--- src/rtl/spi1_target.sv ---
// SPI mode-0 target that turns SPI1 command frames into single-beat bus requests.
// SCK, CS and PICO are oversampled in the clk_i domain; SCK must stay at or below CLK_MHZ/4.
module spi1_target #(
  parameter int CLK_MHZ     = 64,
  parameter int SCK_MAX_MHZ = 16
) (
  input  logic        clk_i,
  input  logic        reset_i,
  input  logic        spi_sck_i,
  input  logic        spi_cs_ni,
  input  logic        spi_pico_i,
  output logic        spi_poci_o,
  output logic [16:0] addr_o,
  output logic [7:0]  data_o,
  output logic        rw_no,
  output logic        valid_o,
  input  logic        ready_i,
  input  logic [7:0]  data_i
);

  localparam int MIN_SCK_HALF_CLKS = CLK_MHZ / (2 * SCK_MAX_MHZ);

  typedef enum logic [2:0] {RX_CMD, RX_DATA, RX_ADDR_HI, RX_ADDR_LO, RX_DONE} rx_state_t;
  typedef enum logic {BUS_IDLE, BUS_PEND} bus_state_t;

  logic [1:0] sck_sync, cs_sync, pico_sync;
  logic       sck_d, cs_d, sck_edge_d;
  logic       sck_rise, sck_fall, cs_fall, cs_rise, pico;

  // NOTE: sequential state uses non-blocking assignments so every flop samples pre-edge values.
  always_ff @(posedge clk_i) begin
    if (reset_i) begin
      sck_sync   <= '0;
      cs_sync    <= '0;  // low at reset: a frame in flight at release never looks like a new CS fall
      pico_sync  <= '0;
      sck_d      <= 1'b0;
      cs_d       <= 1'b0;
      sck_edge_d <= 1'b0;
    end else begin
      sck_sync   <= {sck_sync[0], spi_sck_i};
      cs_sync    <= {cs_sync[0], spi_cs_ni};
      pico_sync  <= {pico_sync[0], spi_pico_i};
      sck_d      <= sck_sync[1];
      cs_d       <= cs_sync[1];
      sck_edge_d <= sck_rise | sck_fall;
      if (MIN_SCK_HALF_CLKS >= 2) assert (!((sck_rise || sck_fall) && sck_edge_d));
    end
  end

  assign sck_rise = sck_sync[1] & ~sck_d;
  assign sck_fall = ~sck_sync[1] & sck_d;
  assign cs_fall  = ~cs_sync[1] & cs_d;
  assign cs_rise  = cs_sync[1] & ~cs_d;
  assign pico     = pico_sync[1];

  logic       in_frame;
  logic [2:0] bit_cnt;
  logic [6:0] rx_shift;
  logic [7:0] rx_byte, tx_shift;
  logic       byte_done;

  assign rx_byte   = {rx_shift, pico};
  assign byte_done = in_frame & sck_rise & (bit_cnt == 3'd7);

  always_ff @(posedge clk_i) begin
    if (reset_i) begin
      in_frame <= 1'b0;
      bit_cnt  <= '0;
      rx_shift <= '0;
    end else if (cs_fall) begin
      in_frame <= 1'b1;
      bit_cnt  <= '0;
    end else if (cs_rise) begin
      in_frame <= 1'b0;
      bit_cnt  <= '0;
    end else if (in_frame && sck_rise) begin
      bit_cnt  <= bit_cnt + 3'd1;
      rx_shift <= {rx_shift[5:0], pico};
    end
  end

  logic [7:0] rd_buf;

  always_ff @(posedge clk_i) begin
    if (reset_i)                   tx_shift <= '0;
    else if (cs_fall)              tx_shift <= rd_buf;
    else if (in_frame && sck_fall) tx_shift <= {tx_shift[6:0], 1'b0};
  end

  assign spi_poci_o = in_frame & tx_shift[7];

  rx_state_t  rx_state, rx_next;
  logic       issue, lat_cmd, lat_data, lat_ahi, load_ptr;
  logic       rw_n, set_addr, a16;
  logic [7:0] addr_hi, wdata;

  always_ff @(posedge clk_i) begin
    if (reset_i) rx_state <= RX_CMD;
    else         rx_state <= rx_next;
  end

  // NOTE: every output gets a default first so no latch is inferred.
  always_comb begin
    rx_next  = rx_state;
    issue    = 1'b0;
    lat_cmd  = 1'b0;
    lat_data = 1'b0;
    lat_ahi  = 1'b0;
    load_ptr = 1'b0;
    if (cs_fall || cs_rise) begin
      rx_next = RX_CMD;
    end else if (byte_done) begin
      case (rx_state)
        RX_CMD: begin
          lat_cmd = 1'b1;
          if (!rx_byte[7])     rx_next = RX_DATA;
          else if (rx_byte[6]) rx_next = RX_ADDR_HI;
          else begin
            issue   = 1'b1;
            rx_next = RX_DONE;
          end
        end
        RX_DATA: begin
          lat_data = 1'b1;
          if (set_addr) rx_next = RX_ADDR_HI;
          else begin
            issue   = 1'b1;
            rx_next = RX_DONE;
          end
        end
        RX_ADDR_HI: begin
          lat_ahi = 1'b1;
          rx_next = RX_ADDR_LO;
        end
        RX_ADDR_LO: begin
          load_ptr = 1'b1;
          issue    = 1'b1;
          rx_next  = RX_DONE;
        end
        RX_DONE: rx_next = RX_DONE;
        default: rx_next = RX_CMD;
      endcase
    end
  end

  always_ff @(posedge clk_i) begin
    if (reset_i) begin
      rw_n     <= 1'b1;
      set_addr <= 1'b0;
      a16      <= 1'b0;
      addr_hi  <= '0;
      wdata    <= '0;
    end else begin
      if (lat_cmd) begin
        rw_n     <= rx_byte[7];
        set_addr <= rx_byte[6];
        if (rx_byte[6]) a16 <= rx_byte[0];
      end
      if (lat_data) wdata   <= rx_byte;
      if (lat_ahi)  addr_hi <= rx_byte;
    end
  end

  // The issuing byte itself may carry rw_n or the write data, so bypass the latches.
  logic       issue_rw, accept;
  logic [7:0] issue_data;
  assign issue_rw   = (rx_state == RX_CMD)  ? rx_byte[7] : rw_n;
  assign issue_data = (rx_state == RX_DATA) ? rx_byte    : wdata;

  bus_state_t  bus_state, bus_next;
  logic [16:0] pointer;
  logic        overrun;

  assign accept = issue && (bus_state == BUS_IDLE);

  always_comb begin
    bus_next = bus_state;
    case (bus_state)
      BUS_IDLE: if (accept)  bus_next = BUS_PEND;
      BUS_PEND: if (ready_i) bus_next = BUS_IDLE;
      default:               bus_next = BUS_IDLE;
    endcase
  end

  // Request fields only change on an accepted issue or a completion, so they hold while pending.
  always_ff @(posedge clk_i) begin
    if (reset_i) begin
      bus_state <= BUS_IDLE;
      pointer   <= '0;
      rw_no     <= 1'b1;
      data_o    <= '0;
      rd_buf    <= '0;
      overrun   <= 1'b0;
    end else begin
      bus_state <= bus_next;
      if (accept) begin
        rw_no  <= issue_rw;
        data_o <= issue_data;
        if (load_ptr) pointer <= {a16, addr_hi, rx_byte};
      end else if (bus_state == BUS_PEND && ready_i) begin
        pointer <= pointer + 17'd1;
        if (rw_no) rd_buf <= data_i;
      end
      if (issue && bus_state == BUS_PEND) overrun <= 1'b1;
    end
  end

  assign addr_o  = pointer;
  assign valid_o = (bus_state == BUS_PEND);

endmodule

--- config.mk ---
export PLATFORM = asap7
export DESIGN_NAME = spi1_target
export DESIGN_NICKNAME = d
export VERILOG_FILES = /design/src/rtl/spi1_target.sv
export SDC_FILE = /design/constraint.sdc
export NUM_CORES = 1
export LEC_CHECK = 0
export BUFFER_PORTS_ARGS = -buffer_cell BUFx2_ASAP7_75t_R
export CORE_AREA = 1.5 1.5 15.3 11.4
export CORNER = TC
export CTS_CLUSTER_SIZE = 24
export DETAILED_ROUTE_END_ITERATION = 12
export DIE_AREA = 0 0 16.8 12.9
export SKIP_LAST_GASP = 1
export SLEW_MARGIN = 20
export SYNTH_ARGS = -nofsm -noshare
export SYNTH_HDL_FRONTEND = slang
export SYNTH_SLANG_ARGS = --single-unit
--- constraint.sdc ---
# times in ps, capacitances in fF
create_clock -name clk_i -period 840 [get_ports clk_i]
set_clock_uncertainty 10 [all_clocks]
set_input_delay 42 -clock clk_i [delete_from_list [all_inputs] [get_ports clk_i]]
set_output_delay 42 -clock clk_i [all_outputs]
set_load 5 [all_outputs]
==> summary.txt, run 1 <==
Num rows: 36
First-pass GRT wire length: 1780 um
Crit path buffers/inverters: 0
Clock Tree Buf Depth: 2
Buffers on Ports: 41
Worst setup EP type: flop
Worst hold start: data_i[3]
Fillers: 707
Measured slew at the worst slew-check pin: 164 ps
Worst-path cell chain: XOR2x2, OR4x1, OR3x1, NAND2x1, AND2x2, AO32x1
Reg-to-reg critical path startpoint: cs_sync[1]$_SDFF_PP0_
Drt pass-1 iters: 4
Slowest cell on crit path: OR4x1
Post-synthesis net count: 470
ANT cells: 0
Post-Syn Area: 58.8 um^2
Depth of the CTS H-tree: 3
Critical Path Source: cs_sync[1]$_SDFF_PP0_
Slew Limit Fails: 0
Max Fclk: 2360 MHz
Post-Route WL: 1140 um
Vias in the first global route: 3,586
DR iter-0 viols: 97
Post-DP HPWL: 796 um
R2R setup slack: 416 ps
Pre-CTS WS: 418 ps
Final instance area: 65.3 um^2
Dpl cell area: 61.8 um^2
Io pins: 42
Total DRC errors in the routed layout: 0
Global route overflow: 0
Hold Path Sink: rd_buf[3]$_SDFFE_PP0P_
CTS tree: built
GRT Max-Usage Layer: M2
Syn Area/Cell: 0.129 um^2
Sequential fraction of the synthesis area: 41.6%
Placeable Area: 134 um^2
Min Tclk post-route: 424 ps
Routability cong.: 0.534
Post-synth cell types: 31
VDD IR max: 1070 uV
Global Route M3 Usage: 11.2%
Leading cell type in the layout, fill and taps excluded: DFFHQNx1
Synthesized instance count: 456
Vias per cell: 7.04
Critical R2R Capture: addr_o[9]$_SDFFE_PP0P_
Max incr delay on CP: 97 ps
Hold Crit Depth: 3
RSZ-0062 raised after global routing: no
Routed via count: 4,035
Avg WL per Cell: 1.98 um
Final setup TNS: 0 ps
Die ar.: 217 um^2
Synth-to-layout area growth: 11.0%
Yosys reg bits: 84
Clock Sinks: 84
Final Hold Fails: 0
WP data arrival: 466 ps
Worst EP required: 882 ps
LEAKAGE: 64.0 nW
Slew headroom: 48.9%
Clock transition at path regs: 26 ps
Fin nets: 510
Hold Path Class: primary input to flop
Setup violators final: 0
Largest net degree at the start of global routing: 40
Detail Route Antenna Nets: 0
Clock Latency Late Sink: 64 ps
FF-to-FF path depth: 6
Crit path max fanout: 19
Die Y: 12.9 um
Cell family with most CP delay: simple AND/OR/NAND/NOR gates
Warnings, synthesis: 1
Startpoint Class: flop
Total global-route track usage: 6.38%
Root Buffer: BUFx4
Worst setup path class: flop to flop
Outcome: finished clean
Final Cycle Share: 50.5%
Initial Util: 44.0%
M2 GRT Util: 16.2%
Most frequent cells in the layout: DFFHQNx1 (84), INVx1 (63), NAND2x1 (59), BUFx2 (58), OA211x2 (50)
GRT M4 Usage: 2.18%
PnR worst setup slack: 416 ps
PD cells: 3410 nW/um^2
CTS resizes: 0
Die X: 16.8 um
Share of cells above drive strength 1: 35.1%
Max Cap Viol: 0
Inserted Clock Buffers: 9
==> routing by layer <==
metal / vias up / wire (um)
M7: - / 0
M2: 2168 / 525
M5: 0 / 29
M1: 1641 / -
M6: 0 / 0
M4: 36 / 94
M3: 190 / 485
==> cell usage after synthesis, drive strengths merged <==
| master | instances | area [um^2] |
|---|---|---|
| DFFHQN | 84 | 24.5 |
| INV | 63 | 2.76 |
| NAND2 | 60 | 5.31 |
| OA211 | 50 | 5.83 |
| BUF | 28 | 2.25 |
| OA21 | 26 | 2.65 |
| NOR2 | 23 | 2.07 |
| AO21 | 15 | 1.31 |
| OR3 | 15 | 1.31 |
| AND2 | 13 | 1.20 |
| AO32 | 12 | 1.40 |
| AND3 | 11 | 0.962 |
| OR4 | 10 | 1.02 |
| AOI211 | 9 | 1.57 |
| OR2 | 8 | 0.700 |
| OAI21 | 7 | 0.816 |
| AOI21 | 4 | 0.467 |
| OAI22 | 4 | 0.583 |
| XNOR2 | 4 | 0.656 |
| AO221 | 3 | 0.437 |
| AND4 | 2 | 0.204 |
| AOI221 | 2 | 0.408 |
| NAND3 | 1 | 0.160 |
| OR5 | 1 | 0.117 |
| XOR2 | 1 | 0.160 |
==> tightest hold or removal path: stages <==
cell and delay (ps):
BUFx2 15, BUFx2 17, OA211x2 29
==> state kept, by name (all words and copies together) (netlist names), 2 cells and up <==
name,count
tx_shift,8
pico_sync,2
rd_buf,8
bit_cnt,3
wdata,8
addr_o,17
addr_hi,8
rx_shift,7
rx_state,3
sck_sync,2
cs_sync,2
data_o,8
==> layout make-up <==
type | instances | area [um^2] | share of cell area [%]
clock buffer | 16 | 2.46 | 3.77
inverter | 63 | 2.76 | 4.22
multi-input combinational | 281 | 29.3 | 44.9
sequential | 84 | 24.5 | 37.5
tap | 72 | 2.10 | 3.21
timing repair buffer | 57 | 4.17 | 6.38
==> worst max path at each step <==
| stage | endpoint | cells after the start |
|---|---|---|
| 4_1_cts | addr_o[9]$_SDFFE_PP0P_ | 6 |
| 3_3_place_gp | addr_o[6]$_SDFFE_PP0P_ | 6 |
| 3_5_place_dp | addr_o[3]$_SDFFE_PP0P_ | 6 |
| 6_report | addr_o[9]$_SDFFE_PP0P_ | 6 |
| 5_1_grt | addr_o[12]$_SDFFE_PP0P_ | 6 |
| 2_1_floorplan | addr_o[10]$_SDFFE_PP0P_ | 8 |
==> power breakdown <==
part	switching (mW)	internal, mW	total [mW]
sequential	0.000549	0.118	0.119
clock	0.0402	0.0573	0.0974
combinational	0.00367	0.00268	0.00639
==> through the flow <==
| stage | hold slack [ps] | std cells | utilization, % | total power [mW] |
|---|---|---|---|---|
| 6_report | 13.1 | 573 | 48.8 | 0.222 |
| 5_1_grt | 8.36 | 573 | 48.8 | 0.228 |
| 4_1_cts | 0.143 | 571 | 48.7 | 0.224 |
| 3_5_place_dp | 39.3 | 542 | 46.2 | 0.129 |
| 3_3_place_gp | 39.4 | 542 | 46.2 | 0.129 |
| 2_1_floorplan | 38.0 | 456 | - | 0.128 |
==> repair_timing <==
| action | in CTS | in global routing |
|---|---|---|
| endpoints found under the hold margin | 12 | 2 |
| hold buffers | 13 | 2 |
| setup buffers | 0 | 0 |
| setup endpoints to repair | 0 | 0 |
==> kinds of logic after synthesis <==
family | share of synthesized area, %
DFF | 41.6
and+or+nand+nor | 22.2
buffers and inverters | 8.50
xor gates and xnor gates | 1.39
AOI/OAI and AO/OA | 26.3
Power figures use the tool's default switching activity.
==> run 2: changes to the inputs <==
- ABC_AREA: unset -> 1
- CORE_AREA: 1.5 1.5 15.3 11.4 -> 1.5 1.5 16.2 12.1
- DIE_AREA: 0 0 16.8 12.9 -> 0 0 17.7 13.6
- PLACE_DENSITY: unset -> 0.66
- clock period: 840 -> 345 ps (I/O delays scaled with it)
==> run 2 against run 1 <==
Net effect: global-route usage is essentially flat; combinational power grew to 4.2 times the previous value; sequential cell count is the same; synthesized area grew 14%; worst setup slack lost 400 ps; die area grew 11%; cell count grew 19%; critical path depth grew 3; synthesized cell count grew 16%; sequential power grew 140%; clock power grew 130%; largest cell class unchanged; largest power group unchanged.
==> summary.txt, run 2 <==
Outcome: finished clean
Clock transition at path regs: 27 ps (about the same)
Worst setup EP type: flop
First-pass GRT wire length: 2030 um (+14%)
Crit path max fanout: 16 (-3)
Largest net degree at the start of global routing: 29 (-28%)
Slew Limit Fails: 0 (unchanged)
Placed insts: 643 (+19%)
Cell taking the most area after synthesis: DFFHQNx1
Dpl cell area: 72.2 um^2 (+17%)
Avg WL per Cell: 1.78 um (-10%)
Worst-path cell chain: INVx3, NAND2x2, AOI21x1, NOR2x2, NOR2x2, AOI21x1, BUFx3, NOR2x1, NOR2x2
Vias in the first global route: 4,309 (+20%)
Fin Hold WS: 6.50 ps (-6.57 ps)
Post-synthesis net count: 543 (+16%)
Startpoint Class: flop
Die X: 17.7 um (+5.4%)
Warnings, synthesis: 1 (unchanged)
Clock Sinks: 84 (unchanged)
WP data arrival: 371 ps (-94 ps)
Fillers: 751 (+6.2%)
Routability cong.: 0.568 (+6.4%)
Detail Route Antenna Nets: 0 (unchanged)
Final instance area: 76.1 um^2 (+17%)
Setup violators final: 0 (unchanged)
Root Buffer: BUFx4
Worst EP required: 388 ps (-494 ps)
Final Power: 545 uW (+140%)
Die Y: 13.6 um (+5.4%)
Top FF cell, synth: DFFHQNx1
Max Fclk: 3040 MHz (+29%)
Final Cycle Share: 95.3% (+45 points)
Ranking of synthesized cells by area: DFFHQNx1 (37%), AOI21x1 (8.0%), NOR2x1 (7.4%)
Global route overflow: 0 (unchanged)
Final setup TNS: 0 ps (unchanged)
Post-Syn Area: 67.1 um^2 (+14%)
Worst setup path class: flop to flop
Num rows: 38 (+5.6%)
Slew headroom: 59.9% (+11 points)
Post-synth top area share: 36.5% (-5.1 points)
Routed via count: 4,476 (+11%)
Initial Util: 44.5% (+0.53 points)
Post-DP HPWL: 918 um (+15%)
Sequential fraction of the synthesis area: 36.5% (-5.1 points)
Number of flip-flops in the largest register: 17 (unchanged)
Fin nets: 614 (+20%)
DR iter-0 viols: 94 (-3.1%)
Die ar.: 241 um^2 (+11%)
Placeable Area: 151 um^2 (+13%)
Final Hold Fails: 0 (unchanged)
Drt pass-1 iters: 4 (unchanged)
VDD IR max: 3010 uV (+180%)
Clock Latency Late Sink: 65 ps (about the same)
CTS tree: built
Most frequent cells in the layout: DFFHQNx1 (84), BUFx2 (64), INVx1 (63), NOR2x1 (57), NAND2x1 (56)
Total global-route track usage: 6.36% (-0.019 points)
Measured slew at the worst slew-check pin: 128 ps (-35.3 ps)
DRT M2 WL: 560 um (+6.7%)
Post-synth top cells: DFFHQNx1 (84), INVx1 (63), NOR2x1 (57)
Syn Area/Cell: 0.127 um^2 (-1.8%)
Vias per cell: 6.57 (-6.7%)
Inserted Clock Buffers: 9 (unchanged)
Depth of the CTS H-tree: 3 (unchanged)
Buffers on Ports: 41 (unchanged)
Hold Path Class: primary input to flop
Post-Route WL: 1210 um (+6.9%)
ANT cells: 0 (unchanged)
Io pins: 42 (unchanged)
Yosys reg bits: 84 (unchanged)
Wire length on M4: 81 um (-14%)
Slowest cell on crit path: DFFHQNx1
Synth-to-layout area growth: 13.5%
Most used cell along the critical path: NOR2x2
PD cells: 7160 nW/um^2 (+110%)
Max incr delay on CP: 91 ps (-6 ps)
Share of flip-flops with an asynchronous set or reset: 0% (unchanged)
Post-synth cell types: 25 (-19%)
Total DRC errors in the routed layout: 0 (unchanged)
Top-count cell post-synth: DFFHQNx1
Min Tclk post-route: 329 ps (-95.7 ps)
Share of cells above drive strength 1: 32.9% (-2.2 points)
Synthesized instance count: 529 (+16%)
Clock Tree Buf Depth: 2 (unchanged)
RSZ-0062 raised after global routing: no
Leading cell type in the layout, fill and taps excluded: DFFHQNx1
Max Cap Viol: 0 (unchanged)
M3 WL: 548 um (+13%)
LEAKAGE: 75.3 nW (+18%)
Fin cells: 681 (+19%)
[run 2: cell count changes in the layout (fill, tap and decap cells not counted), sizes merged, moves of 17 or more]
cell   change
OA211     -35
NOR2      +51
OAI21     +30
BUF       +22
AO21      +17
AOI21     +42
[run 2: metal layers]
| layer | global-route usage (%) | share of wire (%) | up-vias |
|---|---|---|---|
| M1 | - | - | 1845 |
| M7 | 0 | 0 | - |
| M2 | 15.5 | 46 | 2427 |
| M4 | 2.01 | 6.7 | 27 |
| M6 | 0 | 0 | 0 |
| M5 | 1.29 | 1.8 | 0 |
| M3 | 12.1 | 45 | 177 |
[run 2: what timing repair did]
| action | in CTS | in global routing |
|---|---|---|
| hold endpoints to repair | 24 | 0 |
| resized for setup | 0 | 0 |
| hold buffers | 22 | 0 |
| setup buffers | 0 | 0 |
[run 2: layout make-up]
type | count | area (um^2) | area share [%]
repair buffers | 82 | 6.43 | 8.45
well taps | 76 | 2.22 | 2.91
inverters | 75 | 3.50 | 4.60
multi-input cells | 348 | 37.2 | 48.8
clock inverters | 3 | 0.248 | 0.326
clock buffers | 13 | 2.07 | 2.72
flip-flops and latches | 84 | 24.5 | 32.2
[run 2: critical path, delay by kind of cell, from the launching register on]
family	cells	cell delay, ps
AND/OR/NAND/NOR	5	108
AO/OA/AOI/OAI	2	41
buffers and inverters	2	63
flip-flops	1	91
[run 2: cells by family (layout without fill, tap and decap cells)]
kind of cell              after synthesis  count (layout)  share of synthesized area (%)
AOI/OAI and AO/OA                     162             162                           26.2
DFF                                    84              84                           36.5
and+or+nand+nor                       173             173                           26.2
xor gates and xnor gates               13              13                           3.11
buffers and inverters                  97             173                           8.02
[run 2: power breakdown]
group          internal [mW]  switching [mW]
Sequential             0.289         0.00171
Clock                  0.124           0.104
Combinational         0.0123          0.0148
Total                  0.424           0.121
[run 2: worst paths after layout]
| path | startpoint | to | slack (ps) | cells past startpoint |
|---|---|---|---|---|
| setup / recovery | rx_state[0]$_SDFFE_PP0P_ | addr_o[4]$_SDFFE_PP0P_ | 16 | 9 |
| hold / removal | data_i[0] | rd_buf[0]$_SDFFE_PP0P_ | 7 | 4 |
| hold reg to reg | sck_sync[0]$_SDFF_PP0_ | sck_sync[1]$_SDFF_PP0_ | 38 | 1 |
| setup reg to reg | rx_state[0]$_SDFFE_PP0P_ | addr_o[4]$_SDFFE_PP0P_ | 16 | 9 |
[run 2: metrics by stage]
stage / setup WS, ps / util, %
floorplan: 1.43 / -
global placement: 20.2 / 47.9
detailed placement: 14.9 / 47.9
CTS: 16.2 / 50.5
global route: 4.69 / 50.5
finish: 16.3 / 50.5
==> run 3: changes to the inputs <==
- GPL_TIMING_DRIVEN: unset -> 0
- PLACE_DENSITY: 0.66 -> unset
- REMOVE_ABC_BUFFERS: unset -> 1
- clock period: 345 -> 390 ps (I/O delays scaled with it)
==> run 3 against run 2 <==
Net effect: clock power fell by 33%; sequential cell count did not move; global-route usage rose by 0.15 points; maximum frequency fell by 12%; hold slack improved by 1.9 ps; routed wire length rose by 2.3%; die area did not move; design area fell by 2.6%; sequential power fell by 11%; via count fell by 1.5%.
==> summary.txt, run 3 (synthesized netlist as in run 2, its figures left out) <==
Detail Route Antenna Nets: 0 (unchanged)
Total global-route track usage: 6.50% (+0.15 points)
Final Power: 432 uW (-21%)
Share of cells above drive strength 1: 31.0% (-1.9 points)
Slew Limit Fails: 0 (unchanged)
Hold Path Class: primary input to flop
Post-Route WL: 1240 um (+2.3%)
Worst-path cell chain: INVx3, NAND2x2, AOI21x1, INVx2, NAND2x2, NAND2x2, OAI21x1, BUFx6f, OAI21x1, NOR2x2
Most used cell along the critical path: NAND2x2
Post-DP HPWL: 886 um (-3.4%)
Avg WL per Cell: 1.87 um (+5.1%)
Leading cell type in the layout, fill and taps excluded: DFFHQNx1
Clock Sinks: 84 (unchanged)
Routed via count: 4,411 (-1.5%)
Max incr delay on CP: 87 ps (-4 ps)
Crit path max fanout: 18 (+2)
RSZ-0062 raised after global routing: no
Min Tclk post-route: 372 ps (+43.5 ps)
Initial Util: 44.5% (unchanged)
Vias in the first global route: 4,147 (-3.8%)
First-pass GRT wire length: 2040 um (+0.25%)
Finished Core Util: 49.2% (-1.3 points)
Cell family with most CP delay: simple AND/OR/NAND/NOR gates
CTS tree: built
LEAKAGE: 71.3 nW (-5.3%)
Worst setup EP type: flop
Final Cycle Share: 95.4% (+0.16 points)
Startpoint Class: flop
Most frequent cells in the layout: DFFHQNx1 (84), BUFx2 (63), INVx1 (62), NOR2x1 (58), NAND2x1 (55)
Placeable Area: 151 um^2 (unchanged)
Drt pass-1 iters: 4 (unchanged)
Outcome: finished clean
Dpl cell area: 70.7 um^2 (-2.1%)
PD cells: 5830 nW/um^2 (-19%)
VDD IR max: 2270 uV (-25%)
Synth-to-layout area growth: 10.5%
Die ar.: 241 um^2 (unchanged)
Die Y: 13.6 um (unchanged)
Buffers on Ports: 41 (unchanged)
Die X: 17.7 um (unchanged)
Measured slew at the worst slew-check pin: 209 ps (+81.1 ps)
Crit path buffers/inverters: 3 (+1)
Root Buffer: BUFx4
Inserted Clock Buffers: 9 (unchanged)
Final Hold Fails: 0 (unchanged)
Setup violators final: 0 (unchanged)
Worst setup path class: flop to flop
ANT cells: 0 (unchanged)
DR iter-0 viols: 78 (-17%)
Total DRC errors in the routed layout: 0 (unchanged)
Clock transition at path regs: 27 ps (about the same)
Largest net degree at the start of global routing: 42 (+45%)
Routability cong.: 0.560 (-1.4%)
WP data arrival: 415 ps (+43 ps)
Io pins: 42 (unchanged)
Clock Latency Late Sink: 65 ps (about the same)
Clock Tree Buf Depth: 2 (unchanged)
Global route overflow: 0 (unchanged)
Number of flip-flops in the largest register: 17 (unchanged)
Vias per cell: 6.65 (+1.2%)
Slew headroom: 34.6% (-25 points)
Slowest cell on crit path: DFFHQNx1
Num rows: 38 (unchanged)
Final instance area: 74.1 um^2 (-2.6%)
Max Fclk: 2690 MHz (-12%)
Max Cap Viol: 0 (unchanged)
Fin nets: 596 (-2.9%)
Worst EP required: 433 ps (+45 ps)
Depth of the CTS H-tree: 3 (unchanged)
-- run 3: path summary, 6_finish.rpt --
check | startpoint | endpoint | slack, ps | cells past startpoint
min | data_i[3] | rd_buf[3]$_SDFFE_PP0P_ | 8 | 4
min reg2reg | cs_sync[0]$_SDFF_PP0_ | cs_sync[1]$_SDFF_PP0_ | 39 | 1
max | rx_state[0]$_SDFFE_PP0P_ | addr_o[4]$_SDFFE_PP0P_ | 18 | 10
max reg2reg | rx_state[0]$_SDFFE_PP0P_ | addr_o[4]$_SDFFE_PP0P_ | 18 | 10
-- run 3: cell type report --
type,instances,area [um^2]
sequential,84,24.5
clock inverter,3,0.248
multi-input combinational,349,37.3
tap,76,2.22
timing repair buffer,63,4.99
inverter,75,3.51
clock buffer,13,1.34
fill,838,76.6
-- run 3: repair_timing --
action | CTS | global route
endpoints found under the setup margin | 17 | 24
hold buffers | 19 | 0
resized for setup | 0 | 1
endpoints found under the hold margin | 12 | 0
setup buffers | 2 | 0
gates cloned | 0 | 1
pin swaps | 2 | 0
-- run 3: worst min-delay path, cell delays in order --
cell     delay, ps
BUFx2           13
BUFx2           15
OR3x1           13
OA211x2         22
-- run 3: layer usage --
metal  GRT usage (%)  vias to the layer above  routed length, um
M6                 0                        0                  0
M7                 0                        -                  0
M3              11.4                      158                525
M1                 -                     1810                  -
M5              1.60                        0                 35
M4              2.52                       32                 82
M2              16.3                     2411                598
-- run 3: power breakdown --
part           switching [mW]  leakage (nW)  internal [mW]
clock network          0.0882          1.87         0.0635
registers             0.00165          18.4          0.255
logic                  0.0128          51.0         0.0105
total                   0.103          71.3          0.329
-- run 3: through the flow --
stage                     instances  setup slack, ps  TNS [ps]  hold slack, ps
after CTS                       662             1.34         0            5.74
final                           663             17.9         0            8.38
after detailed placement        625            -74.4     -1085            33.6
after global placement          624            -70.3     -1942            33.3
after floorplan                 507            -19.0      -195            4.21
after global routing            663            0.685         0            4.10
